<file path="config.mk">
export PLATFORM = ihp-sg13g2
export DESIGN_NAME = riscv_regfile_debug_port_flat
export DESIGN_NICKNAME = d
export VERILOG_FILES = /design/src/rtl/riscv_regfile_debug_port_pkg.sv /design/src/rtl/riscv_regfile_debug_port_if.sv /design/src/rtl/riscv_regfile_debug_port.sv /design/src/flat_wrapper.sv
export SDC_FILE = /design/constraint.sdc
export NUM_CORES = 1
export LEC_CHECK = 0
export ABC_AREA = 1
export BUFFER_PORTS_ARGS = -buffer_cell sg13g2_buf_2
export CAP_MARGIN = 20
export CORE_MARGIN = 18
export CORE_UTILIZATION = 43
export DETAILED_ROUTE_END_ITERATION = 10
export PLACE_DENSITY = 0.71
export SETUP_SLACK_MARGIN = 0.2
export SLEW_MARGIN = 5
export SYNTH_ARGS = -nofsm -noshare
export SYNTH_HDL_FRONTEND = slang
export SYNTH_SLANG_ARGS = --single-unit
export TNS_END_PERCENT = 20
</file>
<file path="constraint.sdc">
create_clock -name clk -period 2.1 [get_ports clk]
set_clock_uncertainty 0.15 [all_clocks]
set_input_delay 0.42 -clock clk [delete_from_list [all_inputs] [get_ports clk]]
set_output_delay 0.42 -clock clk [all_outputs]
set_load 0.01 [all_outputs]
</file>
<file path="src/rtl/riscv_regfile_debug_port_pkg.sv">
// Shared encodings for the register-file debug port: command opcodes and FSM states.
package riscv_dbg_pkg;

  typedef enum logic [1:0] {
    OP_READ  = 2'b00,
    OP_WRITE = 2'b01,
    OP_DUMP  = 2'b10,
    OP_RSVD  = 2'b11
  } dbg_op_e;

  typedef enum logic [2:0] {
    ST_IDLE   = 3'd0,
    ST_SETTLE = 3'd1,
    ST_CAPT   = 3'd2,
    ST_WRITE  = 3'd3,
    ST_RESP   = 3'd4
  } dbg_state_e;

endpackage

</file>
<file path="src/rtl/riscv_regfile_debug_port_if.sv">
// Command/response channels plus the register-file port driven by the debug initiator.
interface riscv_regfile_debug_port_if #(
  parameter int XLEN   = 32,
  parameter int ADDR_W = 5
);
  logic              cmd_valid;
  logic              cmd_ready;
  logic [1:0]        cmd_op;
  logic [ADDR_W-1:0] cmd_addr;
  logic [XLEN-1:0]   cmd_wdata;
  logic              rsp_valid;
  logic              rsp_ready;
  logic [ADDR_W-1:0] rsp_addr;
  logic [XLEN-1:0]   rsp_data;
  logic              rsp_last;
  logic              rsp_err;
  logic              rf_regWrite;
  logic [ADDR_W-1:0] rf_rd;
  logic [XLEN-1:0]   rf_data;
  logic [ADDR_W-1:0] rf_rs1;
  logic [XLEN-1:0]   rf_rdata1;
  logic              dbg_active;

  modport master (
    output cmd_valid, cmd_op, cmd_addr, cmd_wdata, rsp_ready, rf_rdata1,
    input  cmd_ready, rsp_valid, rsp_addr, rsp_data, rsp_last, rsp_err,
    input  rf_regWrite, rf_rd, rf_data, rf_rs1, dbg_active
  );

  modport slave (
    input  cmd_valid, cmd_op, cmd_addr, cmd_wdata, rsp_ready, rf_rdata1,
    output cmd_ready, rsp_valid, rsp_addr, rsp_data, rsp_last, rsp_err,
    output rf_regWrite, rf_rd, rf_data, rf_rs1, dbg_active
  );
endinterface

</file>
<file path="src/rtl/riscv_regfile_debug_port.sv">
// Debug initiator for the RV32I register file: serialises READ/WRITE/DUMP commands onto the
// register-file ports and streams results back over a valid/ready response channel.
module riscv_regfile_debug_port
  import riscv_dbg_pkg::*;
#(
  parameter int XLEN          = 32,
  parameter int ADDR_W        = 5,
  parameter int NUM_REGS      = 32,
  parameter int SETTLE_CYCLES = 1
) (
  input  logic                      clk,
  input  logic                      rst_n,
  riscv_regfile_debug_port_if.slave bus
);

  localparam int CNT_W = (SETTLE_CYCLES > 1) ? $clog2(SETTLE_CYCLES) : 1;

  dbg_state_e        r_state;
  dbg_state_e        w_state_next;
  logic [CNT_W-1:0]  r_settle_cnt;
  logic [ADDR_W-1:0] r_idx;
  logic              r_dump;
  logic              r_rsp_valid;
  logic [ADDR_W-1:0] r_rsp_addr;
  logic [XLEN-1:0]   r_rsp_data;
  logic              r_rsp_last;
  logic              r_rsp_err;
  logic              r_rf_we;
  logic [ADDR_W-1:0] r_rf_rd;
  logic [XLEN-1:0]   r_rf_data;
  logic [ADDR_W-1:0] r_rf_rs1;

  logic w_cmd_ready;
  logic w_accept;
  logic w_settle_done;
  logic w_rsp_fire;
  logic w_idx_last;

  assign w_cmd_ready   = rst_n && (r_state == ST_IDLE);
  assign w_accept      = bus.cmd_valid && w_cmd_ready;
  assign w_settle_done = (r_settle_cnt == CNT_W'(SETTLE_CYCLES - 1));
  assign w_rsp_fire    = r_rsp_valid && bus.rsp_ready;
  assign w_idx_last    = (r_idx == ADDR_W'(NUM_REGS - 1));

  // State register
  always_ff @(posedge clk or negedge rst_n) begin
    if (!rst_n) begin
      r_state <= ST_IDLE;
    end else begin
      r_state <= w_state_next;
    end
  end

  // Next-state decode
  always_comb begin
    w_state_next = r_state;
    case (r_state)
      ST_IDLE: begin
        if (w_accept) begin
          case (bus.cmd_op)
            OP_READ:  w_state_next = ST_SETTLE;
            OP_DUMP:  w_state_next = ST_SETTLE;
            OP_WRITE: w_state_next = ST_WRITE;
            default:  w_state_next = ST_RESP;
          endcase
        end else begin
          w_state_next = ST_IDLE;
        end
      end
      ST_SETTLE: begin
        if (w_settle_done) begin
          w_state_next = ST_CAPT;
        end else begin
          w_state_next = ST_SETTLE;
        end
      end
      ST_CAPT:  w_state_next = ST_RESP;
      ST_WRITE: w_state_next = ST_RESP;
      ST_RESP: begin
        if (!w_rsp_fire) begin
          w_state_next = ST_RESP;
        end else if (r_dump && !r_rsp_last) begin
          w_state_next = ST_SETTLE;
        end else begin
          w_state_next = ST_IDLE;
        end
      end
      default: w_state_next = ST_IDLE;
    endcase
  end

  // Datapath: register-file drive, settle counter and the held response beat
  always_ff @(posedge clk or negedge rst_n) begin
    if (!rst_n) begin
      r_settle_cnt <= '0;
      r_idx        <= '0;
      r_dump       <= 1'b0;
      r_rsp_valid  <= 1'b0;
      r_rsp_addr   <= '0;
      r_rsp_data   <= '0;
      r_rsp_last   <= 1'b0;
      r_rsp_err    <= 1'b0;
      r_rf_we      <= 1'b0;
      r_rf_rd      <= '0;
      r_rf_data    <= '0;
      r_rf_rs1     <= '0;
    end else begin
      case (r_state)
        ST_IDLE: begin
          if (w_accept) begin
            case (bus.cmd_op)
              OP_READ: begin
                r_rf_rs1     <= bus.cmd_addr;
                r_idx        <= bus.cmd_addr;
                r_settle_cnt <= '0;
              end
              OP_WRITE: begin
                r_rf_we   <= 1'b1;
                r_rf_rd   <= bus.cmd_addr;
                r_rf_data <= bus.cmd_wdata;
              end
              OP_DUMP: begin
                r_rf_rs1     <= '0;
                r_idx        <= '0;
                r_dump       <= 1'b1;
                r_settle_cnt <= '0;
              end
              default: begin
                r_rsp_err   <= 1'b1;
                r_rsp_data  <= '0;
                r_rsp_addr  <= bus.cmd_addr;
                r_rsp_last  <= 1'b1;
                r_rsp_valid <= 1'b1;
              end
            endcase
          end
        end
        ST_SETTLE: begin
          if (!w_settle_done) begin
            r_settle_cnt <= r_settle_cnt + CNT_W'(1);
          end
        end
        ST_CAPT: begin
          r_rsp_data  <= bus.rf_rdata1;
          r_rsp_addr  <= r_idx;
          r_rsp_last  <= !r_dump || w_idx_last;
          r_rsp_valid <= 1'b1;
        end
        ST_WRITE: begin
          // x0 is hardwired, so the echoed value is what the register now really holds
          r_rf_we     <= 1'b0;
          r_rsp_addr  <= r_rf_rd;
          r_rsp_data  <= (r_rf_rd == ADDR_W'(0)) ? XLEN'(0) : r_rf_data;
          r_rsp_last  <= 1'b1;
          r_rsp_valid <= 1'b1;
        end
        ST_RESP: begin
          if (w_rsp_fire) begin
            r_rsp_valid <= 1'b0;
            if (r_dump && !r_rsp_last) begin
              r_idx        <= r_idx + ADDR_W'(1);
              r_rf_rs1     <= r_idx + ADDR_W'(1);
              r_settle_cnt <= '0;
            end else begin
              r_dump    <= 1'b0;
              r_rsp_err <= 1'b0;
            end
          end
        end
        default: begin
          r_rsp_valid <= 1'b0;
        end
      endcase
    end
  end

  assign bus.cmd_ready   = w_cmd_ready;
  assign bus.rsp_valid   = r_rsp_valid;
  assign bus.rsp_addr    = r_rsp_addr;
  assign bus.rsp_data    = r_rsp_data;
  assign bus.rsp_last    = r_rsp_last;
  assign bus.rsp_err     = r_rsp_err;
  assign bus.rf_regWrite = r_rf_we;
  assign bus.rf_rd       = r_rf_rd;
  assign bus.rf_data     = r_rf_data;
  assign bus.rf_rs1      = r_rf_rs1;
  assign bus.dbg_active  = (r_state != ST_IDLE);

endmodule
</file>
<file path="src/flat_wrapper.sv">
// flat-port wrapper written by rule: the top's interface ports become plain ports
module riscv_regfile_debug_port_flat import riscv_dbg_pkg::*;
#(
  parameter int XLEN          = 32,
  parameter int ADDR_W        = 5,
  parameter int NUM_REGS      = 32,
  parameter int SETTLE_CYCLES = 1
)
  (clk, rst_n, bus_cmd_valid, bus_cmd_op, bus_cmd_addr, bus_cmd_wdata, bus_rsp_ready, bus_rf_rdata1, bus_cmd_ready, bus_rsp_valid, bus_rsp_addr, bus_rsp_data, bus_rsp_last, bus_rsp_err, bus_rf_regWrite, bus_rf_rd, bus_rf_data, bus_rf_rs1, bus_dbg_active);
  riscv_regfile_debug_port_if #(.XLEN(XLEN), .ADDR_W(ADDR_W)) bus_i ();
  input  logic clk;
  input  logic rst_n;
  input wire logic [$bits(bus_i.cmd_valid)-1:0] bus_cmd_valid;
  input wire logic [$bits(bus_i.cmd_op)-1:0] bus_cmd_op;
  input wire logic [$bits(bus_i.cmd_addr)-1:0] bus_cmd_addr;
  input wire logic [$bits(bus_i.cmd_wdata)-1:0] bus_cmd_wdata;
  input wire logic [$bits(bus_i.rsp_ready)-1:0] bus_rsp_ready;
  input wire logic [$bits(bus_i.rf_rdata1)-1:0] bus_rf_rdata1;
  output wire logic [$bits(bus_i.cmd_ready)-1:0] bus_cmd_ready;
  output wire logic [$bits(bus_i.rsp_valid)-1:0] bus_rsp_valid;
  output wire logic [$bits(bus_i.rsp_addr)-1:0] bus_rsp_addr;
  output wire logic [$bits(bus_i.rsp_data)-1:0] bus_rsp_data;
  output wire logic [$bits(bus_i.rsp_last)-1:0] bus_rsp_last;
  output wire logic [$bits(bus_i.rsp_err)-1:0] bus_rsp_err;
  output wire logic [$bits(bus_i.rf_regWrite)-1:0] bus_rf_regWrite;
  output wire logic [$bits(bus_i.rf_rd)-1:0] bus_rf_rd;
  output wire logic [$bits(bus_i.rf_data)-1:0] bus_rf_data;
  output wire logic [$bits(bus_i.rf_rs1)-1:0] bus_rf_rs1;
  output wire logic [$bits(bus_i.dbg_active)-1:0] bus_dbg_active;
  assign bus_i.cmd_valid = bus_cmd_valid;
  assign bus_i.cmd_op = bus_cmd_op;
  assign bus_i.cmd_addr = bus_cmd_addr;
  assign bus_i.cmd_wdata = bus_cmd_wdata;
  assign bus_i.rsp_ready = bus_rsp_ready;
  assign bus_i.rf_rdata1 = bus_rf_rdata1;
  assign bus_cmd_ready = bus_i.cmd_ready;
  assign bus_rsp_valid = bus_i.rsp_valid;
  assign bus_rsp_addr = bus_i.rsp_addr;
  assign bus_rsp_data = bus_i.rsp_data;
  assign bus_rsp_last = bus_i.rsp_last;
  assign bus_rsp_err = bus_i.rsp_err;
  assign bus_rf_regWrite = bus_i.rf_regWrite;
  assign bus_rf_rd = bus_i.rf_rd;
  assign bus_rf_data = bus_i.rf_data;
  assign bus_rf_rs1 = bus_i.rf_rs1;
  assign bus_dbg_active = bus_i.dbg_active;
  riscv_regfile_debug_port #(.XLEN(XLEN), .ADDR_W(ADDR_W), .NUM_REGS(NUM_REGS), .SETTLE_CYCLES(SETTLE_CYCLES)) u_core (.clk(clk), .rst_n(rst_n), .bus(bus_i));
endmodule
</file>
; ---- Word level (Yosys, flattened, before mapping)
; Index checks and enable logic that the tools add are counted.
; W data, S select, Z words.
[word_totals]
input_bits = 75
out_inout_bits = 85
register_bits = 88
word_cells = 95
[classes]
bitwise = 1
addsub = 2
reduce_logical = 26
n_eq_ne = 16
mux = 38
[ops]
columns = cell, n
row1 = $mux W32, 3
row2 = $pmux W32 S3, 1
row3 = $mux W5, 5
row4 = $pmux W5 S2, 2
row5 = $reduce_and A5 Y1, 4
row6 = $mux W1, 15
row7 = $pmux W5 S3, 1
row8 = $pmux W3 S4, 1
row9 = $ne A2 B2 Y1 const B, 5
row10 = $reduce_and A3 Y1, 3
row11 = $reduce_bool A3 Y1, 3
row12 = $eq A3 B2 Y1 const B, 2
row13 = $mux W3, 2
row14 = $ne A2 B1 Y1 const B, 3
row15 = $pmux W1 S2, 3
row16 = $pmux W1 S3, 2
row17 = $pmux W3 S2, 1
row18 = $add A5 B1 Y5 const B, 1
row19 = $eq A5 B5 Y1 const B, 1
row20 = $logic_not A5 Y1, 1
row21 = $logic_and A1 B1 Y1, 4
row22 = $pmux W1 S4, 1
row23 = $reduce_and A4 Y1, 1
row24 = $reduce_bool A2 Y1, 2
row25 = other kinds (14), 16

; ---- Longest topological paths before layout
; Gate-level depths: netlist of run 1.
[logic_depth]
word_depth = 5
ltp_mapped = 9
ltp_nobuf = 9

; ---- Worst setup path before layout of run 1
; No wires, ideal clock.
[synth_path]
path_type = input-to-reg
start = input port bus_cmd_op[1]
end = register u_core.r_rsp_data[0] (netlist: u_core.bus.rsp_data[0])
n_path_buf = 1
setup_slack_ps = 825
arrival_time_ps = 1005
t_required_ps = 1830
setup_ps = 120
cell_stages = 8
cell_sequence = nand2_1 > inv_1 > nand4_1 > nand2_1 > inv_1 > buf_2 > nand2_1 > nand2_1
[synth_via]
elab_chain_cells = 4
elab_cells_between_ends = 6
cone_classes = eq/ne: 3 / reduce/logical: 3
[synth_rtl]
columns = item, line
row1 = start: declaration, flat_wrapper.sv:14  ; input wire logic [$bits(bus_i.cmd_op)-1:0] bus_cmd_op;
row2 = $eq A2 B2 Y1 (tied with other cells), riscv_regfile_debug_port.sv:111  ; case (bus.cmd_op)
row3 = $reduce_or A3 Y1 (no line) (*), -
row4 = $ne A2 B2 Y1 (no line) (*), -
row5 = $reduce_and A3 Y1 (no line) (*), -
row6 = end signal: assignment, riscv_regfile_debug_port.sv:144  ; r_rsp_data <= bus.rf_rdata1;
row7 = end signal: assignment, riscv_regfile_debug_port.sv:153  ; r_rsp_data <= (r_rf_rd == ADDR_W'(0)) ? XLEN'(0) : r_rf_data;
row8 = end: declaration, riscv_regfile_debug_port.sv:25  ; logic [XLEN-1:0] r_rsp_data;
; Mark *: on every way between the ends. The rest lies on a longest branch, timed or not.
; A chain may end at the register's enable or synchronous reset.

; ---- Worst setup path after layout of run 1
[layout_path]
start = register u_core.r_state[2]
end = register u_core.r_rsp_data[2] (netlist: u_core.bus.rsp_data[2])
[layout_via]
elab_chain_cells = 5
elab_cells_between_ends = 10
cone_classes = eq/ne: 4 / mux: 1 / reduce/logical: 5
[layout_rtl]
columns = item, line
row1 = start: declaration, riscv_regfile_debug_port.sv:18  ; dbg_state_e r_state;
row2 = start signal: assignment, riscv_regfile_debug_port.sv:50  ; r_state <= w_state_next;
row3 = $logic_not A3 Y1, "riscv_regfile_debug_port.sv:39, riscv_regfile_debug_port.sv:108"
row4 = $logic_and A1 B1 Y1, riscv_regfile_debug_port.sv:39  ; assign w_cmd_ready = rst_n && (r_state == ST_IDLE);
row5 = $logic_and A1 B1 Y1, riscv_regfile_debug_port.sv:40  ; assign w_accept = bus.cmd_valid && w_cmd_ready;
row6 = $ne A2 B1 Y1 (no line), -
row7 = $reduce_and A3 Y1 (no line), -
; Parallel ways exist; a longest one is shown, timed or not.

==> results.sh, run 1 <==
export IMPL_status="complete, but fails checks"
export IMPL_violations="max-fanout violations"
export IMPL_startpoint_type="flop"
export IMPL_syn_inst=445
export IMPL_synth_most_common_cell="nand2_1"
export IMPL_dieHeight_um=165
export IMPL_drv_fanout=1
export IMPL_yosysTopAreaCellShare_pct=59.3
export IMPL_placed_cell_area_um2=8730
export IMPL_path_clk_slew_ns=0.03
export IMPL_first_global_vias=3767
export IMPL_required_ns=2.16
export IMPL_ir_drop_uv=10900
export IMPL_synth_area_leaders="dfrbpq_1 (59%), nand2_1 (15%), o21ai_1 (5.4%)"
export IMPL_nets=724
export IMPL_maxCapViolations=0
export IMPL_io_buffers=159
export IMPL_die_w_um=165
export IMPL_wl_per_cell_um=25.4
export IMPL_ys_flop_type="dfrbpq_1"
export IMPL_final_core_util_pct=57.1
export IMPL_synth_compound_area_share_pct=12.5
export IMPL_n_tap_cell=0
export IMPL_synth_seq_cells=87
export IMPL_rows=33
export IMPL_power_leakage_nw=480
export IMPL_grt_pass1_wl_um=25200
export IMPL_core_area_um2=16000
export IMPL_area_growth_pct=27.5
export IMPL_gr_total_overflow=0
export IMPL_synth_cell_type_count=24
export IMPL_yosysTopAreaCell="dfrbpq_1"
export IMPL_syn_nets=520
export IMPL_dp_cells=630
export IMPL_syn_area_um2=7190
export IMPL_cp_data_arrival_time_ns=1.65
export IMPL_design_area_um2=9170
export IMPL_initial_core_util_pct=44.8
export IMPL_synth_xor_area_share_pct=0.404
export IMPL_synth_common_cells="nand2_1 (152), dfrbpq_1 (87), inv_1 (51)"
export IMPL_tightest_slew_ns=0.312
export IMPL_die_area_um2=27300
export IMPL_clk_latency_ns=0.33
export IMPL_vias=3579
export IMPL_wl_um=16600
export IMPL_seq_area_frac_synth_pct=59.3
export IMPL_cts_root_buf="buf_4"
export IMPL_drt_iter0_drc=193
export IMPL_drive_gt1_share_pct=28.7
export IMPL_synth_mux_area_share_pct=0
export IMPL_finalHoldViolCount=0
export IMPL_grt_usage_pct=8.20
export IMPL_setup_viol=0
export IMPL_slew_limit_headroom_pct=87.6
export IMPL_post_route_period_util_pct=75.4
export IMPL_synthSimpleGateAreaFrac_pct=20.1
export IMPL_critPathKind="reg2reg"
export IMPL_fin_crit_ns=1.58
export IMPL_cp_end_kind="flop"
export IMPL_hold_slack_ns=0.106
export IMPL_ios=160
export IMPL_cp_max_fo=8
export IMPL_postCtsSetupBuffers=0
export IMPL_hpwlAfterDp_um=13800
export IMPL_diodes=0
export IMPL_hold_class="in2reg"
export IMPL_dr_pass1_iters=4
export IMPL_syn_area_per_cell_um2=16.2
export IMPL_cts_sinks=87
export IMPL_tns_ns=0
export IMPL_cts_buffer_depth=2
export IMPL_viasPerCell=5.46
export IMPL_place_gp_congestion=0.530
export IMPL_hold_buffers=0
export IMPL_grt_setup_unrepaired="false"
export IMPL_ant_nets=0
export IMPL_grt_antenna_before_repair=0
export IMPL_fill_cells=899
export IMPL_max_clock_freq_mhz=631
export IMPL_synth_comb_area_leader="simple AND/OR/NAND/NOR gates"
export IMPL_cts_made_buffers=17
export IMPL_final_cells=656
export IMPL_post_cts_resized=0
export IMPL_grt_max_degree=17
export IMPL_drc=0
export IMPL_cts_tree="done"
export IMPL_final_max_slew_viol_count=0
export IMPL_htree_levels=4
export IMPL_p_per_area_nw_per_um2=681
export IMPL_yosys_warnings=1
## report_power, final
| group | internal (W) | total (W) | switching (W) |
|---|---|---|---|
| logic | 0.000716 | 0.00157 | 0.000853 |
| clock network | 0.000587 | 0.00101 | 0.000422 |
| registers | 0.00330 | 0.00367 | 0.000369 |
## sequential cells by signal, summed over array words and instances (netlist names)
signal and count:
u_core.bus.rf_data 32, u_core.bus.rsp_data 32, u_core.bus.rf_rd 5, u_core.bus.rf_rs1 5, u_core.bus.rsp_addr 5, u_core.r_state 3
u_core.bus.rf_regWrite 1, u_core.bus.rsp_err 1, u_core.bus.rsp_last 1, u_core.bus.rsp_valid 1, u_core.r_dump 1
## worst paths after layout
check / to / startpoint / slack, ns / cells after the start
max: u_core.bus.rsp_data[2]$_DFFE_PN0P_ / u_core.r_state[2]$_DFF_PN0_ / 0.52 / 9
min: u_core.bus.rf_data[15]$_DFFE_PN0P_ / bus_cmd_wdata[15] / 0.11 / 3
min reg2reg: u_core.bus.rsp_data[9]$_DFFE_PN0P_ / u_core.bus.rsp_data[9]$_DFFE_PN0P_ / 0.14 / 2
max in group asynchronous: u_core.bus.rf_data[16]$_DFFE_PN0P_ / rst_n / 0.75 / 5
max reg2reg: u_core.bus.rsp_data[2]$_DFFE_PN0P_ / u_core.r_state[2]$_DFF_PN0_ / 0.52 / 9
min in group asynchronous: u_core.bus.rf_rs1[1]$_DFFE_PN0P_ / rst_n / 0.15 / 1
## routing by layer
| metal | up-vias | part of all wire (%) | wire, um | GRT usage (%) |
|---|---|---|---|---|
| Metal5 | - | 0 | 0 | 0 |
| Metal2 | 1615 | 52 | 8610 | 19.8 |
| Metal1 | 1925 | - | - | - |
| Metal4 | 0 | 1.1 | 175 | 0 |
| Metal3 | 39 | 47 | 7850 | 13.7 |
## stage by stage
stage	setup WS (ns)	power (W)
global route	0.358	0.00659
global placement	0.414	0.00524
floorplan	0.825	0.00436
finish	0.516	0.00625
CTS	0.511	0.00630
detailed placement	0.377	0.00528
## layout by cell type (no fill, tap or decap), types with 2 or more instances in the layout
cell type    n
nor2b_1      2
a22oi_1     32
nor2_1      14
o21ai_1     43
buf_4        2
xnor2_1      2
nor3_1       3
inv_1       60
inv_2        2
buf_2      162
dfrbpq_1    87
buf_1       42
a21oi_1     16
buf_8       16
nand2_1    152
nand2b_1     4
nand3_1      9
nor3_2       2
## logic make-up (layout without fill, tap and decap cells)
| logic type | Yosys count | in the layout |
|---|---|---|
| buf+inv | 74 | 285 |
| compound gates | 92 | 92 |
| xor+xnor | 2 | 2 |
| flops | 87 | 87 |
| simple gates | 190 | 190 |
## worst max-delay path: stages (launching register included)
cell and delay (ns):
dfrbpq_1 0.22, inv_2 0.06, nand2_2 0.12, nor2_2 0.18
inv_1 0.08, a21oi_2 0.16, buf_4 0.18, buf_1 0.17
a22oi_1 0.10, nand2_1 0.06
## cell type report
cell class | instances | area (um2) | area share (%)
multi-input cells | 284 | 2370 | 25.9
flip-flops and latches | 87 | 4260 | 46.5
clock inverters | 9 | 49.0 | 0.534
inverters | 54 | 303 | 3.30
repair buffers | 205 | 1790 | 19.5
clock buffers | 17 | 392 | 4.27
(Power assumes the default switching activity.)
==> inputs of run 2 (changes only) <==
==> constraint.sdc (replaced) <==
create_clock -name clk -period 1.47 [get_ports clk]
set_clock_uncertainty 0.15 [all_clocks]
set_input_delay 0.294 -clock clk [delete_from_list [all_inputs] [get_ports clk]]
set_output_delay 0.294 -clock clk [all_outputs]
set_load 0.01 [all_outputs]
==> run 2 against run 1 <==
The flow still finishes with violations (max-fanout violations). Setup slack worse by 0.40 ns. Fmax up 17%. Register-to-register slack worse by 0.40 ns. Largest cell class unchanged. Clock power up 44%. Highest routed layer unchanged. Global-route usage up 0.82 points. Total power up 47%. Via count up 9.4%. Hold slack worse by 0.089 ns. Critical path depth unchanged.
==> results.sh, run 2 (synthesized netlist as in run 1, its figures left out) <==
export IMPL_finalHoldViolCount=0
export IMPL_nets=799
export IMPL_whs_endpoint="u_core.bus.rf_rd[1]$_DFFE_PN0P_"
export IMPL_worst_slack_ns=0.114
export IMPL_timing_rr_end="u_core.bus.rf_data[2]$_DFFE_PN0P_"
export IMPL_wl_per_cell_um=24.8
export IMPL_ff2ff_setup_slack_ns=0.11
export IMPL_grt_setup_unrepaired="true"
export IMPL_required_ns=1.52
export IMPL_area_growth_pct=44.7
export IMPL_grt_pass1_wl_um=27600
export IMPL_critPathKind="reg2reg"
export IMPL_tightest_slew_ns=0.233
export IMPL_dieHeight_um=165
export IMPL_final_cell_mix="buf_2 (172), nand2_1 (152), dfrbpq_1 (84)"
export IMPL_rows=33
export IMPL_drv_fanout=1
export IMPL_tns_ns=0
export IMPL_io_buffers=159
export IMPL_placed_cell_area_um2=8980
export IMPL_hold_path_startpoint="bus_cmd_addr[1]"
export IMPL_setup_viol=0
export IMPL_cp_max_fo=7
export IMPL_dp_slack_ns=0.0467
export IMPL_fill_cells=839
export IMPL_ios=160
export IMPL_r2r_cells=9
export IMPL_dr_pass1_iters=4
export IMPL_place_gp_congestion=0.531
export IMPL_max_clock_freq_mhz=737
export IMPL_status="complete, but fails checks"
export IMPL_hold_slack_ns=0.0168
export IMPL_hold_class="in2reg"
export IMPL_core_area_um2=16000
export IMPL_post_route_period_util_pct=92.3
export IMPL_p_per_area_nw_per_um2=885
export IMPL_initial_core_util_pct=44.8
export IMPL_cp_data_arrival_time_ns=1.40
export IMPL_grt_antenna_before_repair=0
export IMPL_path_clk_slew_ns=0.03
export IMPL_r2r_start="u_core.r_state[0]$_DFF_PN0_"
export IMPL_dp_cells=645
export IMPL_slew_limit_headroom_pct=90.7
export IMPL_viasPerCell=5.36
export IMPL_crit_start="u_core.r_state[0]$_DFF_PN0_"
export IMPL_cts_sinks=87
export IMPL_vias=3917
export IMPL_cts_buffer_depth=2
export IMPL_drt_iter0_drc=212
export IMPL_die_area_um2=27300
export IMPL_drc=0
export IMPL_diodes=0
export IMPL_clk_latency_ns=0.33
export IMPL_gr_total_overflow=0
export IMPL_startpoint_type="flop"
export IMPL_htree_levels=4
export IMPL_final_cells=731
export IMPL_final_common_cell="buf_2"
export IMPL_drive_gt1_share_pct=30.1
export IMPL_power_leakage_nw=427
export IMPL_n_tap_cell=0
export IMPL_ir_drop_uv=9710
export IMPL_cp_end_kind="flop"
export IMPL_cts_root_buf="buf_4"
export IMPL_die_w_um=165
export IMPL_hpwlAfterDp_um=14000
export IMPL_design_area_um2=10400
export IMPL_maxCapViolations=0
export IMPL_fin_crit_ns=1.36
export IMPL_cts_tree="done"
export IMPL_violations="max-fanout violations"
export IMPL_final_max_slew_viol_count=0
export IMPL_min_path_cells=3
export IMPL_grt_usage_pct=9.02
export IMPL_grt_max_degree=17
export IMPL_wl_um=18200
export IMPL_first_global_vias=4114
export IMPL_ant_nets=0
export IMPL_cts_made_buffers=17
==> run 2: changes by cell type in the layout (fill, tap and decap cells not counted), sizes merged <==
cell         delta
buf            +29
dlygate4sd3    +46
==> run 2: through the flow <==
stage / power [W] / util (%)
global placement: 0.00752 / 55.9
floorplan: 0.00622 / -
global route: 0.00972 / 64.8
finish: 0.00920 / 64.8
detailed placement: 0.00761 / 55.9
CTS: 0.00920 / 63.7
==> run 2: routing by layer <==
metal	track usage [%]	routed length, um
Metal2	22.4	9590
Metal3	14.5	8140
Metal4	0.0336	436
Metal5	0	0
==> run 2: timing repair <==
action	4_1_cts	5_1_grt
gates resized for setup	12	16
hold buffers	41	5
endpoints found under the hold margin	41	5
setup buffers	11	3
pin swaps	6	6
setup endpoints to repair	62	87
==> run 2: where the power goes <==
group | total (W) | switching, W | internal (W)
Sequential | 0.00526 | 0.000537 | 0.00472
Combinational | 0.00249 | 0.00130 | 0.00119
Clock | 0.00145 | 0.000612 | 0.000839
==> run 2: cell type report <==
cell class,instances,area [um2],share of cell area [%]
Clock buffer,17,392,3.77
Clock inverter,9,49.0,0.471
Inverter,54,308,2.97
Multi-Input combinational cell,284,2400,23.0
Sequential cell,87,4270,41.0
Timing Repair Buffer,280,2990,28.7
==> run 2: worst max-delay path: stages, from the launching register on <==
cell and delay, ns:
dfrbpq_2 0.20, inv_4 0.03, nand3_1 0.11, buf_1 0.10, nor3_2 0.10, nand3_1 0.12
buf_8 0.13, buf_16 0.08, buf_2 0.09, o21ai_1 0.11
==> run 2: how the worst max path moves through the flow <==
| stage | end | slack (ns) | cells after the start |
|---|---|---|---|
| final | u_core.bus.rf_data[2]$_DFFE_PN0P_ | 0.11 | 9 |
| after global routing | bus_cmd_ready | 0.05 | 5 |
| after CTS | bus_cmd_ready | 0.11 | 5 |
| after detailed placement | u_core.bus.rsp_data[6]$_DFFE_PN0P_ | 0.05 | 10 |
| after global placement | u_core.bus.rsp_data[9]$_DFFE_PN0P_ | 0.13 | 10 |
| after floorplan | u_core.bus.rf_data[10]$_DFFE_PN0P_ | 0.26 | 8 |
==> inputs of run 3 (changes only) <==
==> constraint.sdc (replaced) <==
create_clock -name clk -period 1.6 [get_ports clk]
set_clock_uncertainty 0.15 [all_clocks]
set_input_delay 0.32 -clock clk [delete_from_list [all_inputs] [get_ports clk]]
set_output_delay 0.32 -clock clk [all_outputs]
set_load 0.01 [all_outputs]
==> run 3 against run 2 <==
The run still ends with max-fanout violations unresolved. First-iteration DRC count shrank 23%. Combinational power shrank 12%. Final cell count shrank 4.9%. Critical path depth shrank 4. Hold slack lost 0.0028 ns. Sequential power shrank 8.4%. Clock power shrank 9%. Core utilization shrank 4.1 points. Sequential share of layout area grew 2.8 points. Die area is the same. Wire length shrank 4.7%. Non-clock buffer count shrank 36.
==> results.sh, run 3 (synthesized netlist as in run 1, its figures left out) <==
export IMPL_register_area_um2=4270
export IMPL_final_core_util_pct=60.7
export IMPL_p_seq_share_pct=57.9
export IMPL_cp_max_fo=4
export IMPL_finalHoldViolCount=0
export IMPL_die_w_um=165
export IMPL_setup_viol=0
export IMPL_dr_pass1_iters=4
export IMPL_nets=763
export IMPL_grt_usage_pct=8.36
export IMPL_gr_total_overflow=0
export IMPL_ir_drop_uv=28300
export IMPL_violations="max-fanout violations"
export IMPL_grt_max_degree=17
export IMPL_combPwrFrac_pct=26.2
export IMPL_grt_pass1_wl_um=25600
export IMPL_p_sw_share_pct=26.3
export IMPL_drv_fanout=1
export IMPL_slew_limit_headroom_pct=88.7
export IMPL_core_area_um2=16000
export IMPL_fin_crit_ns=1.39
export IMPL_grt_setup_unrepaired="true"
export IMPL_initial_core_util_pct=44.8
export IMPL_cts_made_buffers=17
export IMPL_maxCapViolations=0
export IMPL_drive_gt1_share_pct=29.9
export IMPL_cts_root_buf="buf_4"
export IMPL_clk_latency_ns=0.33
export IMPL_place_gp_congestion=0.530
export IMPL_viasPerCell=5.47
export IMPL_ant_nets=0
export IMPL_area_growth_pct=35.4
export IMPL_htree_levels=4
export IMPL_hold_class="in2reg"
export IMPL_p_switching_w=0.00219
export IMPL_cts_tree="done"
export IMPL_fill_cells=871
export IMPL_n_tap_cell=0
export IMPL_required_ns=1.13
export IMPL_crit_path_end="bus_dbg_active"
export IMPL_tns_ns=0
export IMPL_hpwlAfterDp_um=13700
export IMPL_cp_end_kind="primary output"
export IMPL_vias=3800
export IMPL_critPathKind="reg2out"
export IMPL_min_path_cells=3
export IMPL_diodes=0
export IMPL_multi_input_area_um2=2380
export IMPL_p_clk_share_pct=15.9
export IMPL_tightest_slew_ns=0.283
export IMPL_timing_rr_end="u_core.bus.rsp_data[14]$_DFFE_PN0P_"
export IMPL_startpoint_type="flop"
export IMPL_wl_um=17300
export IMPL_grt_antenna_before_repair=0
export IMPL_rows=33
export IMPL_p_per_area_nw_per_um2=854
export IMPL_r2r_cells=8
export IMPL_power_leakage_nw=456
export IMPL_first_global_vias=3820
export IMPL_r2r_start="u_core.r_state[2]$_DFF_PN0_"
export IMPL_max_clock_freq_mhz=719
export IMPL_die_area_um2=27300
export IMPL_drc=0
export IMPL_final_cell_mix="buf_2 (169), nand2_1 (152), dfrbpq_1 (84)"
export IMPL_p_int_w=0.00613
export IMPL_crit_start="u_core.r_state[2]$_DFF_PN0_"
export IMPL_cts_buffer_depth=2
export IMPL_drt_iter0_drc=164
export IMPL_wl_per_cell_um=24.9
export IMPL_status="complete, but fails checks"
export IMPL_dieHeight_um=165
export IMPL_cp_data_arrival_time_ns=0.92
export IMPL_final_common_cell="buf_2"
export IMPL_io_buffers=159
export IMPL_path_clk_slew_ns=0.04
export IMPL_ios=160
export IMPL_post_route_period_util_pct=87.0
export IMPL_ff2ff_setup_slack_ns=0.28
export IMPL_cts_sinks=87
export IMPL_final_max_slew_viol_count=0
-- run 3: cell count changes in the layout (fill, tap and decap cells not counted), sizes merged --
cell         previous run  this run
buf                   251       242
dlygate4sd3            46        19
-- run 3: routing by layer --
layer / vias to the layer above / routed length, um / global-route usage [%]
Metal4: 0 / 266 / 0.0168
Metal3: 62 / 7920 / 13.8
Metal5: - / 0 / 0
Metal1: 1998 / - / -
Metal2: 1740 / 9130 / 20.4
-- run 3: timing repair --
item | 4_1_cts | 5_1_grt
resized for setup | 0 | 12
hold buffers | 12 | 7
pin swaps | 1 | 5
setup endpoints to repair | 40 | 74
setup buffers | 2 | 11
cloned | 0 | 0
endpoints found under the hold margin | 12 | 7
-- run 3: per-stage QoR --
step	cell area [um2]	setup slack, ns	power [W]	hold WS [ns]	std cells
global placement	8830	0.128	0.00689	0.125	637
detailed placement	8830	0.111	0.00695	0.130	637
floorplan	7190	0.385	0.00572	0.129	445
global route	9740	0.159	0.00878	0.00155	695
finish	9740	0.208	0.00832	0.0140	695
CTS	9490	0.135	0.00830	0.000909	677
-- run 3: cell type report --
type	count	area share [%]
Multi-Input combinational cell	284	24.4
Clock buffer	17	4.03
Timing Repair Buffer	244	24.1
Sequential cell	87	43.8
Inverter	54	3.17
Clock inverter	9	0.503
-- run 3: worst max-delay path, stage by stage, from the launching register on --
cell,delay [ns]
dfrbpq_2,0.21
inv_4,0.04
nand3_1,0.08
buf_4,0.10
buf_1,0.07
buf_2,0.08
-- run 3: worst min-delay path by stage --
stage	startpoint	to
global route	bus_cmd_wdata[24]	u_core.bus.rf_data[24]$_DFFE_PN0P_
global placement	u_core.bus.rsp_data[16]$_DFFE_PN0P_	u_core.bus.rsp_data[16]$_DFFE_PN0P_
finish	bus_cmd_wdata[0]	u_core.bus.rf_data[0]$_DFFE_PN0P_
detailed placement	u_core.bus.rsp_data[15]$_DFFE_PN0P_	u_core.bus.rsp_data[15]$_DFFE_PN0P_
CTS	bus_cmd_wdata[29]	u_core.bus.rf_data[29]$_DFFE_PN0P_
floorplan	u_core.r_dump$_DFFE_PN0P_	u_core.r_dump$_DFFE_PN0P_
-- run 3: power by group through the flow --
| stage | sequential (W) | combinational [W] | clock (W) |
|---|---|---|---|
| after CTS | 0.00482 | 0.00214 | 0.00135 |
| after global placement | 0.00483 | 0.00206 | 0 |
| after global routing | 0.00491 | 0.00244 | 0.00143 |
| after detailed placement | 0.00484 | 0.00211 | 0 |
| final | 0.00482 | 0.00218 | 0.00132 |
| after floorplan | 0.00492 | 0.000802 | 0 |
